===== src/rtl/udp_tx_arbiter.sv =====
// Round-robin, frame-atomic arbiter sharing one UDP transmit port (header
// channel plus 8-bit AXI-Stream payload) between N_REQ requesters.
//
// state    | meaning
// ---------|--------------------------------------------------------------
// ST_IDLE  | no owner; search s_hdr_valid from rr_ptr upward and grant
// ST_HDR   | owner's header forwarded until the header handshake
// ST_PAYLOAD | owner's payload forwarded until the tlast handshake
module udp_tx_arbiter #(
    parameter int          N_REQ         = 4,
    parameter int          REQ_IDX_WIDTH = $clog2(N_REQ),
    parameter logic [7:0]  DEFAULT_TTL   = 8'd64
) (
    input  logic                       clk,
    input  logic                       reset_n,
    input  logic [N_REQ-1:0]           s_hdr_valid,
    output logic [N_REQ-1:0]           s_hdr_ready,
    input  logic [N_REQ*32-1:0]        s_dest_ip,
    input  logic [N_REQ*16-1:0]        s_source_port,
    input  logic [N_REQ*16-1:0]        s_dest_port,
    input  logic [N_REQ*16-1:0]        s_length,
    input  logic [N_REQ*8-1:0]         s_tdata,
    input  logic [N_REQ-1:0]           s_tvalid,
    output logic [N_REQ-1:0]           s_tready,
    input  logic [N_REQ-1:0]           s_tlast,
    input  logic [N_REQ-1:0]           s_tuser,
    output logic                       m_udp_hdr_valid,
    input  logic                       m_udp_hdr_ready,
    output logic [31:0]                m_udp_ip_dest_ip,
    output logic [15:0]                m_udp_source_port,
    output logic [15:0]                m_udp_dest_port,
    output logic [15:0]                m_udp_length,
    output logic [7:0]                 m_udp_ip_ttl,
    output logic [5:0]                 m_udp_ip_dscp,
    output logic [1:0]                 m_udp_ip_ecn,
    output logic [15:0]                m_udp_checksum,
    output logic [7:0]                 m_tdata,
    output logic                       m_tvalid,
    input  logic                       m_tready,
    output logic                       m_tlast,
    output logic                       m_tuser,
    output logic                       grant_valid,
    output logic [REQ_IDX_WIDTH-1:0]   grant_idx,
    output logic [31:0]                frame_count
);

    typedef enum logic [1:0] {
        ST_IDLE,
        ST_HDR,
        ST_PAYLOAD
    } state_t;

    state_t                   state;
    state_t                   state_nxt;
    logic [REQ_IDX_WIDTH-1:0] rr_ptr;
    logic [REQ_IDX_WIDTH-1:0] rr_ptr_nxt;
    logic [REQ_IDX_WIDTH-1:0] sel_idx;
    logic                     sel_found;
    logic                     hdr_done;
    logic                     frame_done;

    // The checksum is produced inside the stack; IP QoS fields are fixed.
    assign m_udp_ip_ttl   = DEFAULT_TTL;
    assign m_udp_ip_dscp  = 6'd0;
    assign m_udp_ip_ecn   = 2'd0;
    assign m_udp_checksum = 16'd0;

    // Round-robin search: walk offsets downward so the smallest offset from rr_ptr wins.
    always_comb begin
        sel_idx   = rr_ptr;
        sel_found = 1'b0;
        for (int i = N_REQ - 1; i >= 0; i--) begin
            int j;
            j = int'(rr_ptr) + i;
            if (j >= N_REQ) begin
                j = j - N_REQ;
            end
            if (s_hdr_valid[REQ_IDX_WIDTH'(j)]) begin
                sel_found = 1'b1;
                sel_idx   = REQ_IDX_WIDTH'(j);
            end
        end
    end

    assign hdr_done   = (state == ST_HDR) && s_hdr_valid[grant_idx] && m_udp_hdr_ready;
    assign frame_done = (state == ST_PAYLOAD) && s_tvalid[grant_idx] && m_tready
                        && s_tlast[grant_idx];
    assign rr_ptr_nxt = (grant_idx == REQ_IDX_WIDTH'(N_REQ - 1)) ? '0
                        : grant_idx + REQ_IDX_WIDTH'(1);

    // Next-state logic and the per-state routing of the shared port.
    always_comb begin
        state_nxt         = state;
        s_hdr_ready       = '0;
        s_tready          = '0;
        m_udp_hdr_valid   = 1'b0;
        m_udp_ip_dest_ip  = 32'd0;
        m_udp_source_port = 16'd0;
        m_udp_dest_port   = 16'd0;
        m_udp_length      = 16'd0;
        m_tdata           = 8'd0;
        m_tvalid          = 1'b0;
        m_tlast           = 1'b0;
        m_tuser           = 1'b0;
        case (state)
            ST_IDLE: begin
                if (sel_found) begin
                    state_nxt = ST_HDR;
                end
            end
            ST_HDR: begin
                m_udp_hdr_valid        = s_hdr_valid[grant_idx];
                m_udp_ip_dest_ip       = s_dest_ip[grant_idx*32 +: 32];
                m_udp_source_port      = s_source_port[grant_idx*16 +: 16];
                m_udp_dest_port        = s_dest_port[grant_idx*16 +: 16];
                m_udp_length           = s_length[grant_idx*16 +: 16];
                s_hdr_ready[grant_idx] = m_udp_hdr_ready;
                if (hdr_done) begin
                    state_nxt = ST_PAYLOAD;
                end
            end
            ST_PAYLOAD: begin
                m_tdata             = s_tdata[grant_idx*8 +: 8];
                m_tvalid            = s_tvalid[grant_idx];
                m_tlast             = s_tlast[grant_idx];
                m_tuser             = s_tuser[grant_idx];
                s_tready[grant_idx] = m_tready;
                if (frame_done) begin
                    state_nxt = ST_IDLE;
                end
            end
            default: begin
                state_nxt = ST_IDLE;
            end
        endcase
    end

    // State register, grant ownership, round-robin pointer and frame counter.
    always_ff @(posedge clk or negedge reset_n) begin
        if (!reset_n) begin
            state       <= ST_IDLE;
            rr_ptr      <= '0;
            grant_valid <= 1'b0;
            grant_idx   <= '0;
            frame_count <= 32'd0;
        end else begin
            state <= state_nxt;
            if ((state == ST_IDLE) && sel_found) begin
                grant_idx   <= sel_idx;
                grant_valid <= 1'b1;
            end
            if (frame_done) begin
                grant_valid <= 1'b0;
                rr_ptr      <= rr_ptr_nxt;
                frame_count <= frame_count + 32'd1;
            end
        end
    end

endmodule


===== config.mk =====
export PLATFORM = asap7
export DESIGN_NAME = udp_tx_arbiter
export DESIGN_NICKNAME = d
export VERILOG_FILES = /design/src/rtl/udp_tx_arbiter.sv
export SDC_FILE = /design/constraint.sdc
export NUM_CORES = 1
export LEC_CHECK = 0
export ABC_CLOCK_PERIOD_IN_PS = 329
export BUFFER_PORTS_ARGS = -buffer_cell BUFx2_ASAP7_75t_R
export CAP_MARGIN = 10
export CORE_AREA = 1 1 17.3 17.5
export CORNER = TC
export DETAILED_ROUTE_END_ITERATION = 8
export DIE_AREA = 0 0 18.3 18.5
export MAX_ROUTING_LAYER = M5
export PLACE_DENSITY = 0.78
export SYNTH_ARGS = -nofsm -noshare
export SYNTH_HDL_FRONTEND = slang
export SYNTH_SLANG_ARGS = --single-unit

===== constraint.sdc =====
# times in ps, capacitances in fF
create_clock -name clk -period 329 [get_ports clk]
set_clock_uncertainty 10 [all_clocks]
set_input_delay 65.8 -clock clk [delete_from_list [all_inputs] [get_ports clk]]
set_output_delay 65.8 -clock clk [all_outputs]
set_load 1 [all_outputs]

==> results of run 1 <==
-- worst max-delay path, delay by kind of cell (launching register included) --
family / cells / cell delay, ps
buffers and inverters: 3 / 74
DFF: 1 / 71
AOI/OAI and AO/OA: 2 / 55
and+or+nand+nor: 2 / 53
-- flip-flops by register name, indices dropped and copies added (netlist names) --
signal,cells
rr_ptr,2
frame_count,32
grant_valid,1
state,2
grant_idx,2
-- worst max path at each step --
stage                         from  slack, ps                   end
floorplan           frame_count[5]        -34       frame_count[26]
global placement    frame_count[8]        -25       frame_count[26]
detailed placement  frame_count[8]        -32       frame_count[26]
CTS                   grant_idx[0]        -63  m_udp_source_port[7]
global route          grant_idx[0]        -76  m_udp_source_port[7]
finish                grant_idx[0]        -71  m_udp_source_port[0]
-- metal layers --
| layer | routed length (um) | up-vias |
|---|---|---|
| M1 | - | 3934 |
| M2 | 1188 | 4969 |
| M3 | 1474 | 1003 |
| M4 | 652 | 319 |
| M5 | 360 | 0 |
| M6 | 0 | 0 |
| M7 | 0 | - |
-- power by group --
part / switching [mW] / internal, mW / leakage (nW)
clock network: 0.0463 / 0.0303 / 0.776
registers: 0.0186 / 0.116 / 6.18
logic: 0.754 / 1.11 / 127
total: 0.819 / 1.25 / 134
-- layout make-up --
cell class                 count  area, sq um  area share
clock buffer                   5       0.5103    0.003701
clock inverter                 2       0.1604    0.001163
inverter                      45        2.100     0.01523
multi-input combinational    673        65.74      0.4768
sequential                    39        14.78      0.1072
tap                          120        3.499     0.02538
tie                           71        3.106     0.02253
timing repair buffer         584        47.88      0.3473
timing repair inverter         1      0.08748   0.0006345
-- stage by stage --
step,instance area (sq um),utilization
floorplan,93.57,-
global placement,131.4,0.4992
detailed placement,131.4,0.4992
CTS,134.4,0.5104
global route,137.9,0.5236
finish,137.9,0.5236
-- logic make-up (layout without fill, tap and decap cells) --
family | after synthesis | count (layout) | synth area share
AND/OR/NAND/NOR | 353 | 353 | 0.3492
AO/OA/AOI/OAI | 289 | 289 | 0.3138
buffers and inverters | 155 | 637 | 0.1156
flip-flops | 39 | 39 | 0.1634
XOR/XNOR | 31 | 31 | 0.05705
other | 2 | 71 | 0.0009670
-- synthesized netlist by cell type, types with 13 or more instances --
master / number
OR2x2: 94
INVx1: 43
OR3x1: 19
OR4x1: 15
BUFx2: 105
NAND2x1: 14
OA211x2: 96
XNOR2x2: 17
AND2x2: 183
AO21x1: 181
XNOR2x1: 13
DFFASRHQNx1: 39
-- what timing repair did --
| item | in CTS | in global routing |
|---|---|---|
| pin swaps | 0 | 26 |
| endpoints found under the hold margin | 0 | 0 |
| setup buffers | 1 | 8 |
| endpoints found under the setup margin | 125 | 136 |
| gates resized for setup | 36 | 69 |
| cloned | 4 | 7 |
==> impl_metrics.csv, run 1 <==
group,metric,value,unit
status,status,"finished, violations left",
status,violations,"negative setup slack",
sta,fin_hold_ws,27.86,ps
sta,drv_slew,0,
setup_path,critPathLaunchType,"register",
pwr,p_leak,133.8,nW
clock_tree,ctsHoldBuffers,0,
setup_path,reg2reg_to,"frame_count[7]",
die,die_x,18.30,um
setup_path,crit_arrival,324,ps
global_routing,grt_max_degree,43,
clock_tree,clock_path_buffers,2,
sta,hold_violations,0,
layout,antenna_cells,0,
global_routing,m2_usage,0.2513,
place,dpl.cell_count,1513,
clock_tree,cts-root-buf,"BUFx4",
setup_path,crit_path_cell_trace,"BUFx6f, BUFx12f, AND2x2, AO21x1, OR2x2, OA211x2, BUFx2",
pwr,ir_drop,7.457,mV
sta,fin_ws,-71.03,ps
clock_tree,cts_inserted_buffers,5,
die,die_area,338.6,sq um
drt,drc_errors,0,
synthesis,syn_area,90.47,sq um
sta,fin_crit,400.0,ps
synthesis,synthArstFlopShare,1.000,
setup_path,end_kind,"primary output",
global_routing,grt_pass1_vias,9748,
sta,setup_viol,135,
sta,tightest_slew,167.0,ps
global_routing,grt_pass1_wl,5.215,mm
layout,final_common_cell,"BUFx2",
place,portBuffers,506,
synthesis,ys_seq_elements,39,
setup_path,r2r-start,"grant_idx[0]",
synthesis,yosys.area.top_type,"AND2x2",
setup_path,slowest_stage,"DFFASRHQNx1",
drt,first_pass_iters,3,
die,dieHeight,18.50,um
place,post-place-ws,-31.83,ps
drt,ant_nets,0,
layout,final_nets,1792,
synthesis,syn_avg_cell_area,0.1041,sq um
flow_run,maxCapViolations,0,
synthesis,synthFlopType,"DFFASRHQNx1",
synthesis,yosys-top-cells-area,"AND2x2, AO21x1, DFFASRHQNx1, OA211x2, OR2x2",
clock_tree,clock_latency,56,ps
drt,viasPerCell,6.640,
drt,vias,10230,
synthesis,seq_area_frac_synth,0.1634,
setup_path,crit_fanout,29,
layout,drive_gt1_frac,0.6979,
pwr,finalPower,2.072,mW
min_path,hold_class,"primary input to async pin",
setup_path,path_class,"register to primary output",
layout,fillers,1486,
setup_path,reg2reg_depth,10,
sta,fmax,2.500,GHz
clock_tree,cts_tree,"done",
place,dpl.hpwl,2.971,mm
die,io_pins,539,
clock_tree,cts.sinks,39,
synthesis,yosysUniqueCellTypes,30,
drt,dr.first_iter.drc_count,217,
global_routing,m4_usage,0.07962,
sta,relSlewSlack,0.4782,
pwr,power_density,15030,nW/um^2
die,start_util,0.3436,
synthesis,yosys.area.top_type_share,0.1770,
die,row_count,60,
setup_path,required,253,ps
global_routing,m3_usage,0.2081,
global_routing,grt-busiest-layer,"M2",
setup_path,max_stage_delay,71,ps
sta,rsz0062_at_grt,"true",
place,place.gp.congestion,0.6855,
sta,min_period_over_period,1.216,
layout,final_cells,1540,
drt,avgRoutedWirePerCell,2.386,um
setup_path,rrSetupSlack,-61,ps
clock_tree,htreeDepth,2,
clock_tree,clk_pin_slew,24,ps
global_routing,grt-ovfl-total,0,
synthesis,ys.warnings.count,1,
sta,fin_setup_tns,-7097,ps
drt,finalWirelength,3.675,mm
global_routing,grt_usage,0.1573,
layout,most-common-layout-cells,"BUFx2, AO21x1, AND2x2",
die,core,263.3,sq um
synthesis,synthCells,869,
layout,syn_to_final_growth,52.39,%
Note: power is estimated with default switching activity, not from simulation.
==> inputs of run 2 (changes only) <==
CORE_AREA = 3 3 17.1 20   (was 1 1 17.3 17.5)
DIE_AREA = 0 0 20.1 23   (was 0 0 18.3 18.5)
PLACE_DENSITY = 0.85   (was 0.78)
==> impl_metrics.csv, run 2 (synthesis results as in run 1) <==
group,metric,value,unit
layout,final_common_cell,"BUFx2",
layout,final_nets,1793,
layout,antenna_cells,0,
drt,dr.first_iter.drc_count,239,
place,post-place-ws,-20.52,ps
min_path,hold_class,"primary input to async pin",
sta,tightest_slew,171.7,ps
layout,multi_input_area,67.13,sq um
clock_tree,cts_inserted_buffers,5,
place,place.gp.congestion,0.6990,
layout,largest_reg_flops,32,
clock_tree,cts_tree,"done",
drt,finalWirelength,5.155,mm
global_routing,grt-ovfl-total,0,
setup_path,slowest_stage,"DFFASRHQNx1",
drt,avgRoutedWirePerCell,3.334,um
layout,fillers,1204,
sta,hold_violations,0,
setup_path,critPathLaunchType,"register",
sta,relSlewSlack,0.4634,
die,die_x,20.10,um
layout,ff_latch_area,14.78,sq um
clock_tree,ctsHoldBuffers,0,
sta,setup_viol,135,
die,dieHeight,23,um
pwr,p_leak,141.6,nW
layout,fin_area,141.9,sq um
drt,drc_errors,0,
pwr,finalPower,2.274,mW
setup_path,required,253,ps
drt,wl_m4,1.152,mm
layout,most-common-layout-cells,"BUFx2, AO21x1, AND2x2",
flow_run,maxCapViolations,0,
drt,ant_nets,0,
place,portBuffers,506,
setup_path,end_kind,"primary output",
sta,fin_setup_tns,-8050,ps
setup_path,crit_path_cell_trace,"BUFx6f, BUFx4, AND2x4, AO21x1, OR2x2, OA211x2, BUFx2",
die,io_pins,539,
drt,first_pass_iters,4,
die,core,235.0,sq um
drt,viasPerCell,6.888,
place,post_dp_cell_area,131.1,sq um
layout,finish.utilization,0.6039,
global_routing,grt_pass1_vias,9746,
global_routing,grt_usage,0.1598,
setup_path,max_stage_delay,78,ps
drt,drt-m2-wl,1.311,mm
pwr,power_density,16020,nW/um^2
sta,fmax,2.468,GHz
clock_tree,cts.sinks,39,
place,dpl.hpwl,4.333,mm
pwr,ir_drop,6.715,mV
clock_tree,cts-root-buf,"BUFx4",
die,die_area,462.3,sq um
clock_tree,clock_latency,56,ps
sta,fin_ws,-76.18,ps
global_routing,grt_max_degree,65,
layout,final_cells,1546,
layout,syn_to_final_growth,56.89,%
sta,fin_hold_ws,27.21,ps
sta,drv_slew,0,
global_routing,grt_pass1_wl,6.802,mm
place,dpl.cell_count,1511,
status,violations,"negative setup slack",
status,status,"finished, violations left",
clock_tree,clock_path_buffers,2,
sta,rsz0062_at_grt,"true",
die,start_util,0.3849,
clock_tree,clk_pin_slew,24,ps
drt,vias,10650,
setup_path,crit_fanout,5,
layout,drive_gt1_frac,0.6990,
layout,top_register,"frame_count",
setup_path,path_class,"register to primary output",
sta,fin_crit,405.2,ps
clock_tree,htreeDepth,2,
setup_path,crit_arrival,329,ps
sta,min_period_over_period,1.232,
die,row_count,62,
drt,dr_wl_m3,2.049,mm
run 2: cell count changes in the layout (fill, tap and decap cells not counted), sizes merged:
cell and change:
BUF +4, INV -2
run 2: path summary, 6_finish.rpt:
| path | startpoint | to | slack, ps | depth (start not counted) |
|---|---|---|---|---|
| setup / recovery | grant_idx[0] | m_udp_ip_dest_ip[2] | -76 | 7 |
| hold reg to reg | frame_count[31] | frame_count[31] | 59 | 2 |
| hold / removal | reset_n | frame_count[30] | 27 | 1 |
| min in group clk | m_udp_hdr_ready | state[1] | 29 | 2 |
| setup reg to reg | grant_idx[0] | frame_count[7] | -69 | 10 |
| max in group asynchronous | reset_n | state[1] | 247 | 1 |
run 2: routing by layer:
metal	vias to the layer above	GRT usage	share of wire
M5	0	0.08183	0.12
M1	3941	-	-
M7	-	-	0
M3	1167	0.2137	0.40
M2	5197	0.1977	0.25
M4	344	0.1222	0.22
M6	0	-	0
run 2: where the power goes:
| group | internal, mW | leakage (nW) | switching [mW] |
|---|---|---|---|
| clock network | 0.0515 | 1.22 | 0.0471 |
| registers | 0.116 | 6.18 | 0.0158 |
| logic | 1.21 | 134 | 0.830 |
| total | 1.38 | 142 | 0.893 |
run 2: repair_timing:
action | CTS | global route
resized for setup | 95 | 99
setup endpoints to repair | 124 | 137
pin swaps | 22 | 30
setup buffers | 10 | 5
gates cloned | 5 | 8
run 2: area by class of cell:
class / instances / area share
sequential: 39 / 0.1042
timing repair buffer: 586 / 0.3539
inverter: 45 / 0.01489
tie: 71 / 0.02188
tap: 124 / 0.02548
clock inverter: 1 / 0.0005136
multi-input combinational: 673 / 0.4729
clock buffer: 7 / 0.006266
run 2: worst max-delay path: cells and delay by family, from the launching register on:
family,cells,cell delay (ps)
DFF,1,78
and+or+nand+nor,2,44
buffers and inverters,3,90
AOI/OAI and AO/OA,2,56
==> inputs of run 3 (changes only) <==
PLACE_DENSITY = 0.77   (was 0.85)
==> impl_metrics.csv, run 3 (synthesis results as in run 1) <==
group,metric,value,unit
status,status,"finished, violations left",
status,violations,"negative setup slack",
setup_path,crit_fanout,36,
global_routing,grt-ovfl-total,0,
setup_path,crit_path_cell_trace,"BUFx6f, BUFx6f, INVx8, BUFx12f, AO21x1, OR2x2, OA211x2, BUFx2",
place,portBuffers,506,
die,start_util,0.3849,
sta,fin_crit,400.6,ps
setup_path,path_class,"register to primary output",
clock_tree,cts_inserted_buffers,5,
setup_path,critPathLaunchType,"register",
clock_tree,htreeDepth,2,
layout,largest_reg_flops,32,
layout,final_nets,1788,
clock_tree,clk_pin_slew,24,ps
place,dpl.hpwl,4.319,mm
sta,relSlewSlack,0.4710,
place,post-place-ws,-23.98,ps
setup_path,cpMostUsedCell,"BUFx6f",
setup_path,crit_family,"buffers and inverters",
layout,ff_latch_area,14.78,sq um
drt,first_pass_iters,4,
die,die_area,462.3,sq um
clock_tree,cts-root-buf,"BUFx4",
drt,finalWirelength,5.001,mm
setup_path,slowest_stage,"DFFASRHQNx1",
global_routing,grt_pass1_wl,6.691,mm
setup_path,crit_arrival,325,ps
layout,most-common-layout-cells,"BUFx2, AO21x1, AND2x2",
min_path,hold_class,"primary input to async pin",
sta,hold_violations,0,
sta,min_period_over_period,1.218,
layout,antenna_cells,0,
clock_tree,cts.sinks,39,
drt,viasPerCell,6.818,
layout,final_cells,1541,
drt,ant_nets,0,
sta,fin_ws,-71.61,ps
drt,drc_errors,0,
global_routing,grt_max_degree,67,
setup_path,max_stage_delay,61,ps
sta,fin_hold_ws,27.32,ps
die,core,235.0,sq um
layout,top_register,"frame_count",
pwr,ir_drop,5.721,mV
layout,syn_to_final_growth,53.05,%
clock_tree,ctsHoldBuffers,0,
clock_tree,clock_latency,56,ps
layout,final_common_cell,"BUFx2",
setup_path,path_buf_inv,5,
clock_tree,cts_tree,"done",
flow_run,maxCapViolations,0,
global_routing,grt_usage,0.1562,
die,io_pins,539,
global_routing,grt_pass1_vias,9622,
layout,multi_input_area,65.73,sq um
layout,drive_gt1_frac,0.6980,
die,dieHeight,23,um
place,dpl.cell_count,1512,
drt,dr.first_iter.drc_count,270,
drt,avgRoutedWirePerCell,3.245,um
clock_tree,clock_path_buffers,2,
sta,drv_slew,0,
pwr,power_density,15440,nW/um^2
sta,fmax,2.496,GHz
drt,vias,10510,
setup_path,end_kind,"primary output",
sta,setup_viol,134,
sta,rsz0062_at_grt,"true",
die,die_x,20.10,um
place,place.gp.congestion,0.7114,
layout,fillers,1332,
setup_path,required,253,ps
die,row_count,62,
pwr,p_leak,134.8,nW
sta,tightest_slew,169.3,ps
sta,fin_setup_tns,-7726,ps
[run 3: cell count changes in the layout (fill, tap and decap cells not counted), sizes merged]
cell,change
BUF,-6
INV,+1
[run 3: timing repair]
| item | in CTS | in global routing |
|---|---|---|
| setup buffers | 5 | 4 |
| endpoints found under the setup margin | 128 | 137 |
| pin swaps | 28 | 13 |
| gates cloned | 2 | 11 |
| gates resized for setup | 65 | 57 |
[run 3: path summary, 6_finish.rpt]
kind                                    to  depth (start not counted)            start  slack (ps)
min                        frame_count[28]                          1          reset_n          27
min reg2reg                frame_count[31]                          2  frame_count[31]          56
max reg2reg                 frame_count[7]                         11     grant_idx[0]         -70
min in group clk                  state[1]                          2  m_udp_hdr_ready          31
max                        m_udp_length[3]                          8     grant_idx[0]         -72
max in group asynchronous  frame_count[12]                          1          reset_n         246
[run 3: worst reg2reg max path: stages, from the launching register on]
cell         delay, ps
DFFASRHQNx1         61
BUFx6f              24
BUFx6f              24
BUFx6f              21
BUFx12f             17
NAND2x1              9
OA211x2             36
OR4x1               43
BUFx3               26
OR3x1               41
OR4x1               43
XNOR2x2             30
[run 3: routing by layer]
metal / track usage / share of wire / up-vias / wire [um]
M7: - / 0 / - / 0
M6: - / 0 / 0 / 0
M5: 0.09119 / 0.14 / 0 / 698
M4: 0.1367 / 0.24 / 314 / 1212
M3: 0.1945 / 0.37 / 1060 / 1847
M2: 0.1851 / 0.25 / 5200 / 1243
M1: - / - / 3932 / -
[run 3: final cells by class]
type                       instances  area share
tap                              124     0.02611
tie                               71     0.02243
timing repair inverter             1   0.0006318
clock buffer                       7    0.006423
inverter                          45     0.01527
timing repair buffer             580      0.3472
multi-input combinational        673      0.4747
clock inverter                     1   0.0005265
sequential                        39      0.1068
[run 3: per-stage QoR]
stage / area [sq um] / utilization / total power, mW
CTS: 134.9 / 0.5738 / 2.031
finish: 138.5 / 0.5891 / 2.137
floorplan: 93.57 / - / 1.378
global placement: 131.2 / 0.5584 / 1.830
detailed placement: 131.2 / 0.5584 / 1.837
global route: 138.5 / 0.5891 / 2.227
[run 3: where the power goes]
group          internal (mW)  switching (mW)
sequential             0.116          0.0196
combinational           1.12           0.783
clock                 0.0515          0.0450
